## src/rtl/alu_share_arbiter_if.sv

```systemverilog
// alu_share_arbiter_if: request/response channels of both clients plus the shared ALU port.
interface alu_share_arbiter_if #(parameter int N = 4);
    logic [1:0]   req_valid;
    logic [1:0]   req_ready;
    logic [N-1:0] req_a0;
    logic [N-1:0] req_b0;
    logic [N-1:0] req_a1;
    logic [N-1:0] req_b1;
    logic [1:0]   req_op0;
    logic [1:0]   req_op1;
    logic [1:0]   rsp_valid;
    logic [1:0]   rsp_ready;
    logic [N-1:0] rsp_out;
    logic         rsp_cout;
    logic [N-1:0] alu_a;
    logic [N-1:0] alu_b;
    logic [1:0]   alu_ctrl;
    logic [N-1:0] alu_out;
    logic         alu_cout;
    modport master (
        output req_valid, req_a0, req_b0, req_a1, req_b1, req_op0, req_op1, rsp_ready, alu_out, alu_cout,
        input  req_ready, rsp_valid, rsp_out, rsp_cout, alu_a, alu_b, alu_ctrl
    );
    modport slave (
        input  req_valid, req_a0, req_b0, req_a1, req_b1, req_op0, req_op1, rsp_ready, alu_out, alu_cout,
        output req_ready, rsp_valid, rsp_out, rsp_cout, alu_a, alu_b, alu_ctrl
    );
endinterface

```

## src/rtl/alu_share_arbiter.sv

```systemverilog
// alu_share_arbiter: round-robin sharing of one flag-less ALU between two requesters.
module alu_share_arbiter #(
    parameter int N = 4
) (
    input  logic                clk,
    input  logic                rst,
    alu_share_arbiter_if.slave  bus_io,
    output logic                busy_o,
    output logic                grant_id_o
);
    typedef enum logic [1:0] {IDLE, EXEC, RESP} state_t;
    state_t       state_q, state_d;
    logic         ptr_q, ptr_d;
    logic         gid_q, gid_d;
    logic [N-1:0] opa_q, opa_d;
    logic [N-1:0] opb_q, opb_d;
    logic [N-1:0] res_q, res_d;
    logic [1:0]   opc_q, opc_d;
    logic         cr_q, cr_d;
    logic         any_req, win, accept, rsp_done;
    assign any_req  = |bus_io.req_valid;
    // the pointer only breaks ties; a lone request always wins
    assign win      = &bus_io.req_valid ? ptr_q : bus_io.req_valid[1];
    assign accept   = (state_q == IDLE) && any_req;
    assign rsp_done = (state_q == RESP) && bus_io.rsp_ready[gid_q];
    always_ff @(posedge clk or posedge rst) begin
        if (rst) state_q <= IDLE;
        else     state_q <= state_d;
    end
    always_comb begin
        state_d = state_q;
        if (accept)                state_d = EXEC;
        else if (state_q == EXEC)  state_d = RESP;
        else if (rsp_done)         state_d = IDLE;
    end
    always_comb begin
        bus_io.req_ready = accept ? (win ? 2'b10 : 2'b01) : 2'b00;
        bus_io.rsp_valid = (state_q == RESP) ? (gid_q ? 2'b10 : 2'b01) : 2'b00;
        bus_io.rsp_out   = res_q;
        bus_io.rsp_cout  = cr_q;
        bus_io.alu_a     = opa_q;
        bus_io.alu_b     = opb_q;
        bus_io.alu_ctrl  = opc_q;
        busy_o           = state_q != IDLE;
        grant_id_o       = gid_q;
    end
    always_comb begin
        ptr_d = rsp_done ? ~gid_q : ptr_q;
        gid_d = accept ? win : gid_q;
        opa_d = accept ? (win ? bus_io.req_a1 : bus_io.req_a0) : opa_q;
        opb_d = accept ? (win ? bus_io.req_b1 : bus_io.req_b0) : opb_q;
        opc_d = accept ? (win ? bus_io.req_op1 : bus_io.req_op0) : opc_q;
        res_d = (state_q == EXEC) ? bus_io.alu_out : res_q;
        // XOR/NOT carry is meaningless from a flag-less ALU, so it is masked
        cr_d  = (state_q == EXEC) ? (bus_io.alu_cout & ~opc_q[1]) : cr_q;
    end
    always_ff @(posedge clk or posedge rst) begin
        if (rst) begin
            ptr_q <= 1'b0;
            gid_q <= 1'b0;
            opa_q <= '0;
            opb_q <= '0;
            opc_q <= 2'b00;
            res_q <= '0;
            cr_q  <= 1'b0;
        end else begin
            ptr_q <= ptr_d;
            gid_q <= gid_d;
            opa_q <= opa_d;
            opb_q <= opb_d;
            opc_q <= opc_d;
            res_q <= res_d;
            cr_q  <= cr_d;
        end
    end
endmodule

```

## src/flat_wrapper.sv

```systemverilog
// flat-port wrapper written by rule: the top's interface ports become plain ports
module alu_share_arbiter_flat 
#(
    parameter int N = 4
)
  (clk, rst, busy_o, grant_id_o, bus_io_req_valid, bus_io_req_a0, bus_io_req_b0, bus_io_req_a1, bus_io_req_b1, bus_io_req_op0, bus_io_req_op1, bus_io_rsp_ready, bus_io_alu_out, bus_io_alu_cout, bus_io_req_ready, bus_io_rsp_valid, bus_io_rsp_out, bus_io_rsp_cout, bus_io_alu_a, bus_io_alu_b, bus_io_alu_ctrl);
  alu_share_arbiter_if #(.N(N)) bus_io_i ();
  input  logic clk;
  input  logic rst;
  output logic busy_o;
  output logic grant_id_o;
  input wire logic [$bits(bus_io_i.req_valid)-1:0] bus_io_req_valid;
  input wire logic [$bits(bus_io_i.req_a0)-1:0] bus_io_req_a0;
  input wire logic [$bits(bus_io_i.req_b0)-1:0] bus_io_req_b0;
  input wire logic [$bits(bus_io_i.req_a1)-1:0] bus_io_req_a1;
  input wire logic [$bits(bus_io_i.req_b1)-1:0] bus_io_req_b1;
  input wire logic [$bits(bus_io_i.req_op0)-1:0] bus_io_req_op0;
  input wire logic [$bits(bus_io_i.req_op1)-1:0] bus_io_req_op1;
  input wire logic [$bits(bus_io_i.rsp_ready)-1:0] bus_io_rsp_ready;
  input wire logic [$bits(bus_io_i.alu_out)-1:0] bus_io_alu_out;
  input wire logic [$bits(bus_io_i.alu_cout)-1:0] bus_io_alu_cout;
  output wire logic [$bits(bus_io_i.req_ready)-1:0] bus_io_req_ready;
  output wire logic [$bits(bus_io_i.rsp_valid)-1:0] bus_io_rsp_valid;
  output wire logic [$bits(bus_io_i.rsp_out)-1:0] bus_io_rsp_out;
  output wire logic [$bits(bus_io_i.rsp_cout)-1:0] bus_io_rsp_cout;
  output wire logic [$bits(bus_io_i.alu_a)-1:0] bus_io_alu_a;
  output wire logic [$bits(bus_io_i.alu_b)-1:0] bus_io_alu_b;
  output wire logic [$bits(bus_io_i.alu_ctrl)-1:0] bus_io_alu_ctrl;
  assign bus_io_i.req_valid = bus_io_req_valid;
  assign bus_io_i.req_a0 = bus_io_req_a0;
  assign bus_io_i.req_b0 = bus_io_req_b0;
  assign bus_io_i.req_a1 = bus_io_req_a1;
  assign bus_io_i.req_b1 = bus_io_req_b1;
  assign bus_io_i.req_op0 = bus_io_req_op0;
  assign bus_io_i.req_op1 = bus_io_req_op1;
  assign bus_io_i.rsp_ready = bus_io_rsp_ready;
  assign bus_io_i.alu_out = bus_io_alu_out;
  assign bus_io_i.alu_cout = bus_io_alu_cout;
  assign bus_io_req_ready = bus_io_i.req_ready;
  assign bus_io_rsp_valid = bus_io_i.rsp_valid;
  assign bus_io_rsp_out = bus_io_i.rsp_out;
  assign bus_io_rsp_cout = bus_io_i.rsp_cout;
  assign bus_io_alu_a = bus_io_i.alu_a;
  assign bus_io_alu_b = bus_io_i.alu_b;
  assign bus_io_alu_ctrl = bus_io_i.alu_ctrl;
  alu_share_arbiter #(.N(N)) u_core (.clk(clk), .rst(rst), .bus_io(bus_io_i), .busy_o(busy_o), .grant_id_o(grant_id_o));
endmodule
```

## config.mk

```make
export PLATFORM = ihp-sg13g2
export DESIGN_NAME = alu_share_arbiter_flat
export DESIGN_NICKNAME = d
export VERILOG_FILES = /design/src/rtl/alu_share_arbiter_if.sv /design/src/rtl/alu_share_arbiter.sv /design/src/flat_wrapper.sv
export SDC_FILE = /design/constraint.sdc
export NUM_CORES = 1
export LEC_CHECK = 0
export ABC_AREA = 1
export ABC_CLOCK_PERIOD_IN_PS = 2100
export BUFFER_PORTS_ARGS = -buffer_cell sg13g2_buf_2
export CAP_MARGIN = 20
export CELL_PAD_IN_SITES_DETAIL_PLACEMENT = 0
export CELL_PAD_IN_SITES_GLOBAL_PLACEMENT = 1
export CORE_MARGIN = 17
export CORE_UTILIZATION = 30
export CTS_CLUSTER_DIAMETER = 150
export DETAILED_ROUTE_END_ITERATION = 16
export GPL_TIMING_DRIVEN = 0
export PLACE_DENSITY = 0.67
export SKIP_LAST_GASP = 1
export SYNTH_ARGS = -nofsm -noshare
export SYNTH_HDL_FRONTEND = slang
export SYNTH_SLANG_ARGS = --single-unit
export TNS_END_PERCENT = 50
```

## constraint.sdc

```tcl
create_clock -name clk -period 2.1 [get_ports clk]
set_input_delay 0.21 -clock clk [delete_from_list [all_inputs] [get_ports clk]]
set_output_delay 0.21 -clock clk [all_outputs]
set_load 0.01 [all_outputs]
```

## ihp-sg13g2_excerpts/config.mk

```make
# Some lines of ihp-sg13g2/config.mk
# A value set with ?= is a default, which the design's own settings replace.
export DONT_USE_CELLS += \
sg13g2_lgcp_1 \
sg13g2_sighold \
sg13g2_slgcp_1 \
sg13g2_dfrbp_2
export MIN_ROUTING_LAYER    ?= Metal2
export MAX_ROUTING_LAYER    ?= Metal5
```

## ihp-sg13g2_excerpts/tech.lef

```lef
# Some lines of ihp-sg13g2/lef/sg13g2_tech.lef
LAYER Metal1
  TYPE ROUTING ;
  DIRECTION HORIZONTAL ;
  PITCH 0.42 ;
  WIDTH 0.16 ;
END Metal1
LAYER Metal2
  TYPE ROUTING ;
  DIRECTION VERTICAL ;
  PITCH 0.48 ;
  WIDTH 0.20 ;
END Metal2
LAYER Metal3
  TYPE ROUTING ;
  DIRECTION HORIZONTAL ;
  PITCH 0.42 ;
  WIDTH 0.20 ;
END Metal3
LAYER Metal4
  TYPE ROUTING ;
  DIRECTION VERTICAL ;
  PITCH 0.48 ;
  WIDTH 0.20 ;
END Metal4
LAYER Metal5
  TYPE ROUTING ;
  DIRECTION HORIZONTAL ;
  PITCH 0.42 ;
  WIDTH 0.20 ;
END Metal5
# Some lines of ihp-sg13g2/lef/sg13g2_stdcell.lef
SITE CoreSite
  CLASS CORE ;
  SIZE 0.48 BY 3.78 ;
END CoreSite
```

## ihp-sg13g2_excerpts/setRC.tcl

```tcl
# Some lines of ihp-sg13g2/setRC.tcl
# kohm/um and pF/um, for estimates until the routed wires are extracted.
set_layer_rc -layer Metal2 -resistance 2.53519E-03 -capacitance 1.69121E-04
set_layer_rc -layer Metal3 -resistance 1.54329E-03 -capacitance 1.82832E-04
set_layer_rc -layer Metal4 -resistance 6.31424E-04 -capacitance 1.66454E-04
set_layer_rc -layer Metal5 -resistance 6.84051E-04 -capacitance 8.57431E-05
set_wire_rc -signal -resistance 2.07259E-03 -capacitance 1.73072E-04
set_wire_rc -clock -resistance 2.48603E-03 -capacitance 1.44812E-04
```

## ihp-sg13g2_excerpts/cells.lib

```liberty
/* An excerpt, not the whole library; the values are those that the flow read. Cells: for some kinds
   of gate, the type with the most instances after synthesis (run 1). It also covers part of the
   worst setup path after layout (run 1). Some of that path's arcs have their delay table, with only
   the index points near the path's slews and loads. Further tables are examples, with their first
   few index points only. Other cells, attributes and tables are omitted. */
/* ihp-sg13g2/lib/sg13g2_stdcell_typ_1p20V_25C.lib */
library (sg13g2_stdcell_typ_1p20V_25C) {
  delay_model : table_lookup;
  capacitive_load_unit (1,pf);
  leakage_power_unit : "1pW";
  time_unit : "1ns";
  voltage_unit : "1V";
  nom_temperature : 25;
  nom_voltage : 1.2;
  operating_conditions (sg13g2_stdcell_typ_1p20V_25C) {
    process : 1;
    temperature : 25;
    voltage : 1.2;
  }
  power_lut_template (POWER_7x7ds1) {
    variable_1 : input_transition_time;
    variable_2 : total_output_net_capacitance;
  }
  lu_table_template (TIMING_DELAY_7x7ds1) {
    variable_1 : input_net_transition;
    variable_2 : total_output_net_capacitance;
  }
  power_lut_template (passive_POWER_7x1ds1) {
    variable_1 : input_transition_time;
  }
  cell (sg13g2_buf_1) {
    area : 7.2576;
    pin (X) {
      direction : "output";
      function : "A";
      max_capacitance : 0.3;
      timing () {
        related_pin : "A";
        timing_sense : positive_unate;
        timing_type : combinational;
        cell_fall (TIMING_DELAY_7x7ds1) {
          index_1 ("0.0186, 0.0966, 0.174");
          index_2 ("0.0234, 0.039, 0.0648");
          values ( \
            "0.107891, 0.142774, 0.200168", \
            "0.142136, 0.177085, 0.234525", \
            "0.163464, 0.198522, 0.256115" \
          );
        }
      }
    }
    pin (A) {
      direction : "input";
      capacitance : 0.00226339;
    }
  }
  cell (sg13g2_dfrbpq_1) {
    area : 48.9888;
    cell_leakage_power : 510.516;
    pin (Q) {
      direction : "output";
      function : "IQ";
      max_capacitance : 0.3;
      timing () {
        related_pin : "CLK";
        timing_sense : non_unate;
        timing_type : rising_edge;
        cell_fall (TIMING_DELAY_7x7ds1) {
          index_1 ("0.0186, 0.0966, 0.174");
          index_2 ("0.001, 0.0234, 0.039");
          values ( \
            "0.154285, 0.209118, 0.243731", \
            "0.191894, 0.246853, 0.281603", \
            "0.217177, 0.272107, 0.306819" \
          );
        }
      }
    }
    pin (CLK) {
      direction : "input";
      capacitance : 0.00276968;
      internal_power () {
        rise_power (passive_POWER_7x1ds1) {
          index_1 ("0.0186, 0.0966, 0.174");
          values ( \
            "0.0110468, 0.0106605, 0.0106869" \
          );
        }
      }
    }
    pin (D) {
      direction : "input";
      capacitance : 0.00141962;
    }
    pin (RESET_B) {
      direction : "input";
      capacitance : 0.00508666;
    }
    ff (IQ,IQN) {
      clear : "RESET_B'";
      clocked_on : "CLK";
      next_state : "D";
    }
  }
  cell (sg13g2_inv_1) {
    area : 5.4432;
    cell_leakage_power : 63.0032;
    pin (Y) {
      direction : "output";
      function : "!(A)";
      max_capacitance : 0.3;
    }
    pin (A) {
      direction : "input";
      capacitance : 0.00286745;
    }
  }
  cell (sg13g2_inv_4) {
    area : 10.8864;
    pin (Y) {
      direction : "output";
      function : "!(A)";
      max_capacitance : 1.2;
      timing () {
        related_pin : "A";
        timing_sense : negative_unate;
        timing_type : combinational;
        cell_fall (TIMING_DELAY_7x7ds1) {
          index_1 ("0.0966, 0.174");
          index_2 ("0.001, 0.0936");
          values ( \
            "0.0319803, 0.117677", \
            "0.0399339, 0.151627" \
          );
        }
      }
    }
    pin (A) {
      direction : "input";
      capacitance : 0.0112211;
    }
  }
  cell (sg13g2_nand2_1) {
    area : 7.2576;
    cell_leakage_power : 81.2456;
    pin (Y) {
      direction : "output";
      function : "!(A*B)";
      max_capacitance : 0.3;
      internal_power () {
        related_pin : "B";
        rise_power (POWER_7x7ds1) {
          index_1 ("0.0186, 0.0966");
          index_2 ("0.001, 0.0234, 0.039");
          values ( \
            "0.00191815, 0.00206323, 0.00203896", \
            "0.00176814, 0.00192937, 0.00193448" \
          );
        }
      }
    }
    pin (A) {
      direction : "input";
      capacitance : 0.00288593;
    }
    pin (B) {
      direction : "input";
      capacitance : 0.00297812;
    }
  }
  cell (sg13g2_nand2_2) {
    area : 10.8864;
    pin (Y) {
      direction : "output";
      function : "!(A*B)";
      max_capacitance : 0.6;
      timing () {
        related_pin : "A";
        timing_sense : negative_unate;
        timing_type : combinational;
        cell_fall (TIMING_DELAY_7x7ds1) {
          index_1 ("0.0186, 0.0966");
          index_2 ("0.001, 0.0468, 0.078");
          values ( \
            "0.027759, 0.128487, 0.194985", \
            "0.0486642, 0.169885, 0.237191" \
          );
        }
      }
    }
    pin (A) {
      direction : "input";
      capacitance : 0.00559162;
    }
    pin (B) {
      direction : "input";
      capacitance : 0.00571313;
    }
  }
  cell (sg13g2_nor2_1) {
    area : 7.2576;
    pin (Y) {
      direction : "output";
      function : "!(A+B)";
      max_capacitance : 0.3;
      timing () {
        related_pin : "B";
        timing_sense : negative_unate;
        timing_type : combinational;
        cell_rise (TIMING_DELAY_7x7ds1) {
          index_1 ("0.0966, 0.174");
          index_2 ("0.001, 0.0234");
          values ( \
            "0.0583183, 0.203188", \
            "0.0706742, 0.236449" \
          );
        }
      }
    }
    pin (A) {
      direction : "input";
      capacitance : 0.00304068;
    }
    pin (B) {
      direction : "input";
      capacitance : 0.00291906;
    }
  }
}
```

After elaboration in Yosys (flattened, before gate mapping)
Cells that the tools add are included.

Flip-flop bits (word level): 19. Logic and storage cells: 34. Bits of input ports: 31. Output and inout port bits: 21.

Reductions and logical operators: 7. Order comparisons: 1. Multiplexer cells: 13. Equal/unequal tests: 2. Bitwise logic cells: 3.

Operators by type and width (count): 2-bit two-way mux (8); 4-bit two-way mux (2); 1-bit two-way mux (3); 3-bit nonzero test (1); 2-bit by 1-bit == test with 1-bit output, second input constant (1); 2-bit == test, second input constant (1); 1-bit logical AND (2); 2-bit zero test (1); 1-bit by 2-bit < comparator with 1-bit output, second input constant (1); 1-bit inverter (2); 2-bit AND reduction (1); 2-bit nonzero test (1); 2-bit OR reduction (1); 1-bit AND (1).

Depth between registers and ports, before layout
Gate-level depths: netlist (run 1).

Word-level depth: 6. Mapped depth: 7. Depth with buffers taken out: 6.

Worst setup path before layout (run 1)
Ideal clock, no wire load.

Path kind: register -> output. From: reg u_core.state_q[0]. To: out bus_io_req_ready[0]. Stages on the path, launching flop included: 7. Required time: 1.890 ns. Slack: 1.240 ns. Path buffers: 1. Arrival: 0.650 ns. Path through: dfrbpq_1 inv_4 nand2_2 nor2_2 inv_4 buf_8 nor2_1.

Cells in the longest elaborated chain, start to end: 3.

Ends and longest elaborated chain: from (decl) (line alu_share_arbiter.sv:12) `state_t state_q, state_d;`; from (signal assigned) (line alu_share_arbiter.sv:28) `else state_q <= state_d;`; 2-bit zero test (line alu_share_arbiter.sv:24) `assign accept = (state_q == IDLE) && any_req;`; 1-bit logical AND (line alu_share_arbiter.sv:24); 2-bit two-way mux (line alu_share_arbiter.sv:37) `bus_io.req_ready = accept ? (win ? 2'b10 : 2'b01) : 2'b00;`; to (decl) (line flat_wrapper.sv:22) `output wire logic [$bits(bus_io_i.req_ready)-1:0] bus_io_req_ready;`.

No other way between the ends.

Worst setup path after layout (run 1)
From: reg u_core.state_q[1]. To: out bus_io_req_ready[0].

Same word-level chain as after synthesis.

Use of the excerpt's cells after synthesis (run 1)
Cells by type: nand2_1 (count 26, total area 188.7 um^2); dfrbpq_1 (count 19, total area 930.8 um^2); inv_1 (count 13, total area 70.8 um^2); nor2_1 (count 4, total area 29.0 um^2); inv_4 (count 3, total area 32.7 um^2); nand2_2 (count 2, total area 21.8 um^2); buf_1 (count 2, total area 14.5 um^2); types not in the excerpt (9) (count 46, total area 491.7 um^2); all cells (count 115, total area 1779.9 um^2).

Slew, load and delay along the final worst setup path (run 1)
With extracted wires. A load is pins plus wire; the timer also models wire resistance, so a delay can differ from the table's value at that load.

Path kind: register -> output. Launch clock arrival: 0.1874 ns.

Arc by arc: dfrbpq_1 (arc CLK -> Q, edges rise -> fall, input wire delay 0.0000 ns, slew at the input 0.0409 ns, output load 0.0311 pF, cell delay 0.2368 ns, arrival at the output 0.4243 ns); inv_4 (arc A -> Y, edges fall -> rise, input wire delay 0.0003 ns, slew at the input 0.1008 ns, output load 0.0172 pF, cell delay 0.0484 ns, arrival at the output 0.4730 ns); nand2_2 (arc A -> Y, edges rise -> fall, input wire delay 0.0001 ns, slew at the input 0.0378 ns, output load 0.0116 pF, cell delay 0.0573 ns, arrival at the output 0.5304 ns); nor2_2 (arc B -> Y, edges fall -> rise, input wire delay 0.0002 ns, slew at the input 0.0478 ns, output load 0.0263 pF, cell delay 0.1204 ns, arrival at the output 0.6510 ns); inv_4 (arc A -> Y, edges rise -> fall, input wire delay 0.0002 ns, slew at the input 0.1238 ns, output load 0.0160 pF, cell delay 0.0501 ns, arrival at the output 0.7014 ns); buf_8 (arc A -> X, edges fall -> fall, input wire delay 0.0001 ns, slew at the input 0.0340 ns, output load 0.0163 pF, cell delay 0.0758 ns, arrival at the output 0.7772 ns); buf_1 (arc A -> X, edges fall -> fall, input wire delay 0.0000 ns, slew at the input 0.0220 ns, output load 0.0485 pF, cell delay 0.1647 ns, arrival at the output 0.9419 ns); nor2_1 (arc B -> Y, edges fall -> rise, input wire delay 0.0009 ns, slew at the input 0.1543 ns, output load 0.0042 pF, cell delay 0.0902 ns, arrival at the output 1.0329 ns); buf_2 (arc A -> X, edges rise -> rise, input wire delay 0.0000 ns, slew at the input 0.0746 ns, output load 0.0119 pF, cell delay 0.0998 ns, arrival at the output 1.1327 ns).

Arrival: 1.1328 ns. Required time: 1.8900 ns. Slack: 0.7572 ns.

==> results of run 1 <==
## per-stage QoR
| step | util [%] | instances |
|---|---|---|
| 6_report | 43.4 | 180 |
| 5_1_grt | 43.4 | 180 |
| 4_1_cts | 43.4 | 180 |
| 3_5_place_dp | 42.0 | 174 |
| 3_3_place_gp | 40.9 | 166 |
| 2_1_floorplan | - | 115 |
## cell families (layout without fill, tap and decap cells)
family                 after synthesis  after routing  share of synthesized area [%]
AOI/OAI and AO/OA                    2              2                           1.02
muxes                                4              4                           4.08
and+or+nand+nor                     69             69                           32.8
buffers and inverters               21             86                           9.79
DFF                                 19             19                           52.3
## worst max-delay path by stage
stage                      start                      to  slack (ns)
2_1_floorplan  u_core.state_q[0]     bus_io_req_ready[0]        1.24
3_3_place_gp                 rst  u_core.bus_io.alu_b[2]        1.15
3_5_place_dp   u_core.state_q[1]     bus_io_req_ready[0]        0.93
4_1_cts        u_core.state_q[1]     bus_io_req_ready[0]        0.72
5_1_grt        u_core.state_q[1]     bus_io_req_ready[0]        0.64
6_report       u_core.state_q[1]     bus_io_req_ready[0]        0.76
## power by group
group	switching, mW	total [mW]	internal (mW)
sequential	0.00526	0.499	0.494
clock	0.0838	0.173	0.0889
combinational	0.0304	0.0644	0.0339
## state kept, by name (all words and copies together), names as in the netlist
| register | flops |
|---|---|
| u_core.state_q | 2 |
| u_core.ptr_q | 1 |
| u_core.grant_id_o | 1 |
| u_core.bus_io.alu_a | 4 |
| u_core.bus_io.alu_b | 4 |
| u_core.bus_io.alu_ctrl | 2 |
| u_core.bus_io.rsp_out | 4 |
| u_core.bus_io.rsp_cout | 1 |
## cell usage after synthesis (3+ instances only)
master,count,area [um2]
nand4_1,3,32.7
dfrbpq_1,19,931
mux2_1,4,72.6
nor2_1,4,29.0
inv_4,3,32.7
nand3_1,22,200
nand2_1,26,189
inv_1,13,70.8
nand2b_1,8,72.6
## layer usage
layer,track usage [%],share of wire (%)
Metal5,0,0
Metal4,0,0.45
Metal2,10.9,47
Metal3,9.61,53
## worst max-delay path: cells and delay by family, from the launching register on
kind	cells	cell delay (ns)
DFF	1	0.24
buffers and inverters	5	0.44
and+or+nand+nor	3	0.27
## cells in the final DEF, fill, tap and decap left out
cell and n:
nand2_2 2, buf_8 2, nor2_1 4, nand2_1 26
nand2b_1 8, o21ai_1 2, inv_4 3, dfrbpq_1 19
nand4_1 3, inv_1 14, buf_4 5, nor3_1 2
mux2_1 4, buf_1 10, buf_2 52, nand3_1 22
nor2_2 2
## layout make-up
| class | instances | area, um2 |
|---|---|---|
| clock buffers | 5 | 72.6 |
| plain buffers | 5 | 70.8 |
| fillers | 365 | 3100 |
| clock inverters | 1 | 5.44 |
| multi-input cells | 75 | 675 |
| inverters | 16 | 103 |
| flip-flops and latches | 19 | 931 |
| repair buffers | 59 | 521 |
==> flow_summary_export.csv, run 1 <==
group,metric,value,unit
synthesis,syn_area,0.00178,mm2
sta,finClkSkew,0.00247,ns
worst_setup_path,crit_path_end_kind,"output pin",
place,gp_congestion,0.551,
worst_setup_path,worstPathCellList,"inv_4 -> nand2_2 -> nor2_2 -> inv_4 -> buf_8 -> buf_1 -> nor2_1 -> buf_2",
layout,fin_area,0.00238,mm2
route,drc,0,
place,dpl-instance-area,0.00230,mm2
route,vias,914,
clock_network,numCtsBuffers,5,
route,metal2_length,2.05,mm
floorplan,initial_core_util,32.5,%
clock_network,path_clk_slew,0.04,ns
global_route,grt_pass1_wl,6.66,mm
floorplan,die_h,111,um
clock_network,h-tree-depth,2,
route,wl_per_cell,24.4,um
layout,diodes,0,
route,drt-initial-drc-count,29,
layout,drive_gt1_share,36.7,%
synthesis,synth_nets,146,
sta,drv_fanout,0,
worst_setup_path,reg2reg_to,"u_core.bus_io.alu_a[2]",
floorplan,rows,19,
synthesis,synth_cells,115,
floorplan,tapCellCount,0,
worst_setup_path,crit_top_cell,"inv_4",
worst_setup_path,cp_max_fo,8,
clock_network,cts_hold_buf,0,
place,io_buffers,51,
hold_path,hold_path_depth,3,
floorplan,boundaryPins,52,
clock_network,cts_resized,0,
route,wl_metal4,20,um
worst_setup_path,worstSetupPathType,"reg -> out",
place,dp_hpwl,3.57,mm
worst_setup_path,reg2regPathDepth,7,
worst_setup_path,slowest_stage,"dfrbpq_1",
worst_setup_path,worstPathArrival,1.13,ns
global_route,gr-total-overflow,0,
route,wirelength,4.40,mm
sta,relSlewSlack,90.7,%
worst_setup_path,worst_setup_path_start_kind,"flop",
clock_network,tritoncts,"built",
sta,period_needed,1.34,ns
synthesis,ys_seq_area_share,52.3,%
floorplan,die_w,111,um
clock_network,root_buffer,"buf_4",
sta,setup_tns,0,ns
sta,finalHoldViolations,0,
clock_network,clock_latency,0.19,ns
sta,rsz0062_at_grt,"no",
sta,fmax,745,MHz
run_status,status,"finished clean",
synthesis,ys_seq_elements,19,
worst_setup_path,slowest_delay,0.24,ns
sta,period_share,63.9,%
sta,hold_slack,0.199,ns
sta,setup_viol,0,
worst_setup_path,crit_required,1.89,ns
place,dpl_worst_slack,0.934,ns
clock_network,clock_sinks,19,
layout,area_growth,33.6,%
pwr,p_leak,202,nW
sta,worst_pin_slew,0.232,ns
floorplan,core,0.00548,mm2
route,wl_metal3,2.32,mm
global_route,track_usage,5.10,%
sta,finalMaxSlewViolations,0,
hold_path,hold_end,"u_core.bus_io.rsp_cout",
job,cap_violations,0,
pwr,vdd_drop_max,4630,uV
synthesis,synth_cell_types,16,
worst_setup_path,reg2reg_setup_slack,1.05,ns
global_route,antenna_found_initial,0,
synthesis,synth_ff_type,"dfrbpq_1",
worst_setup_path,rr_startpoint,"u_core.state_q[1]",
pwr,total_power,0.737,mW
clock_network,clock_path_buffers,2,
sta,layout_setup_ws,0.757,ns
floorplan,die_area,0.0123,mm2
synthesis,yosys_warnings,1,
hold_path,hold_path_class,"in -> reg",
global_route,grt_start_max_net_pins,9,
route,dr.pass1.iters,4,
layout,nets,212,
route,viasPerCell,5.08,
hold_path,worstHoldStart,"bus_io_alu_cout",
synthesis,syn_avg_cell_area,15.5,um2
global_route,grt_pass1_vias,1032,
route,ant_nets,0,
clock_network,postCtsSetupBuffers,0,
pwr,power.density,310,mW/mm2
No activity file was read; power rests on OpenSTA's default activity.
==> run 2, diff against run 1 <==
ABC_CLOCK_PERIOD_IN_PS = 1330   (was 2100)
clock period = 1.33 ns   (was 2.1 ns; I/O delays follow)
==> run 2 against run 1 <==
- wire length shrank 0.61%
- clock skew is essentially flat
- sequential power grew 58%
- highest routed layer unchanged
- first-iteration DRC count is the same
- final cell count is the same
- count of clock-buffer cells in the layout is the same
- global-route usage is the same
- die area is the same
- via count shrank 0.22%
- critical endpoint unchanged
- largest cell class unchanged
- clock power grew 57%
- cell area is essentially flat
- setup slack lost 0.63 ns
==> flow_summary_export.csv, run 2 (synthesized netlist as in run 1, its figures left out) <==
group,metric,value,unit
route,drt-initial-drc-count,29,
floorplan,die_w,111,um
clock_network,clock_sinks,19,
floorplan,die_area,0.0123,mm2
worst_setup_path,cp_max_fo,8,
worst_setup_path,worstSetupPathType,"reg -> out",
sta,drv_fanout,0,
clock_network,path_clk_slew,0.04,ns
route,drc,0,
floorplan,die_h,111,um
sta,setup_viol,0,
floorplan,tapCellCount,0,
layout,fin_area,0.00238,mm2
layout,most-common-layout-cells,"53 x buf_2, 26 x nand2_1, 22 x nand3_1, 19 x dfrbpq_1, 14 x inv_1",
route,vias,912,
clock_network,tritoncts,"built",
clock_network,root_buffer,"buf_4",
global_route,gr-total-overflow,0,
place,io_buffers,51,
place,gp_congestion,0.551,
sta,relSlewSlack,90.7,%
floorplan,rows,19,
global_route,grt_pass1_vias,1032,
route,ant_nets,0,
pwr,power.density,488,mW/mm2
layout,nets,212,
place,dpl-instance-area,0.00230,mm2
layout,regArea,931,um2
hold_path,hold_path_class,"in -> reg",
global_route,grt_start_max_net_pins,9,
worst_setup_path,crit_path_end_kind,"output pin",
global_route,track_usage,5.10,%
sta,finalMaxSlewViolations,0,
sta,finalHoldViolations,0,
pwr,total_power,1.16,mW
route,metal2_length,2.02,mm
route,viasPerCell,5.07,
worst_setup_path,worstPathArrival,1.07,ns
global_route,grt_pass1_wl,6.66,mm
run_status,status,"finished clean",
clock_network,clock_latency,0.19,ns
clock_network,clock_path_buffers,2,
clock_network,numCtsBuffers,5,
worst_setup_path,worst_setup_path_start_kind,"flop",
route,dr.pass1.iters,2,
job,cap_violations,0,
clock_network,postCtsSetupBuffers,0,
floorplan,core,0.00548,mm2
sta,finClkSkew,0.00266,ns
floorplan,boundaryPins,52,
route,wl_metal4,25,um
layout,fillers,365,
layout,diodes,0,
sta,period_share,90.4,%
layout,final_common_cell,"buf_2",
sta,period_needed,1.20,ns
sta,worst_pin_slew,0.232,ns
worst_setup_path,crit_required,1.20,ns
sta,rsz0062_at_grt,"no",
route,wl_metal3,2.32,mm
pwr,p_leak,202,nW
pwr,vdd_drop_max,7260,uV
sta,fmax,831,MHz
layout,drive_gt1_share,37.2,%
clock_network,h-tree-depth,2,
layout,area_growth,33.7,%
sta,setup_tns,0,ns
layout,multi_input_area,675,um2
place,dp_hpwl,3.57,mm
route,wirelength,4.37,mm
route,wl_per_cell,24.3,um
global_route,antenna_found_initial,0,
sta,hold_slack,0.123,ns
floorplan,initial_core_util,32.5,%
-- run 2: changes by cell type in the layout (fill, tap and decap cells not counted) --
cell,before,now
buf_1,10,9
buf_2,52,53
-- run 2: worst paths after layout --
path	from	end	slack, ns	cells past startpoint
min in group asynchronous	rst	u_core.bus_io.alu_b[0]	0.29	3
hold / removal	bus_io_alu_cout	u_core.bus_io.rsp_cout	0.12	3
setup / recovery	u_core.state_q[1]	bus_io_req_ready[0]	0.13	8
hold reg to reg	u_core.bus_io.alu_a[1]	u_core.bus_io.alu_a[1]	0.29	2
setup reg to reg	u_core.state_q[1]	u_core.bus_io.alu_b[3]	0.29	7
max in group asynchronous	rst	u_core.bus_io.alu_b[2]	0.73	4
-- run 2: area by class of cell --
class | instances | share of cell area [%]
Buffer | 5 | 2.97
Sequential cell | 19 | 39.1
Clock inverter | 1 | 0.229
Multi-Input combinational cell | 75 | 28.4
Clock buffer | 5 | 3.05
Timing Repair Buffer | 59 | 22.0
Inverter | 16 | 4.34
-- run 2: through the flow --
step	util [%]	setup WS (ns)	std cells
2_1_floorplan	-	0.547	115
3_3_place_gp	40.9	0.455	166
3_5_place_dp	42.0	0.241	174
4_1_cts	43.4	0.0259	180
5_1_grt	43.4	0.0199	180
6_report	43.4	0.127	180
-- run 2: timing repair --
item                                    in CTS  in global routing
resized for setup                            0                  1
hold buffers                                 0                  0
endpoints found under the setup margin       0                  1
-- run 2: power by group --
part           internal, mW  total (mW)  switching [mW]
Clock                 0.140       0.271           0.131
Sequential            0.780       0.789         0.00829
Combinational        0.0536       0.101          0.0479
Total                 0.974        1.16           0.187
-- run 2: per-layer routing --
layer,global-route usage [%],up-vias,share of wire (%)
Metal5,0,-,0
Metal2,10.9,392,46
Metal1,-,516,-
Metal4,0,0,0.57
Metal3,9.61,4,53
-- run 2: critical path: stages, from the launching register on --
cell and delay [ns]:
dfrbpq_1 0.24, inv_4 0.05, nand2_2 0.06, nor2_2 0.12, inv_4 0.05, buf_8 0.08
buf_2 0.12, nor2_1 0.07, buf_2 0.09
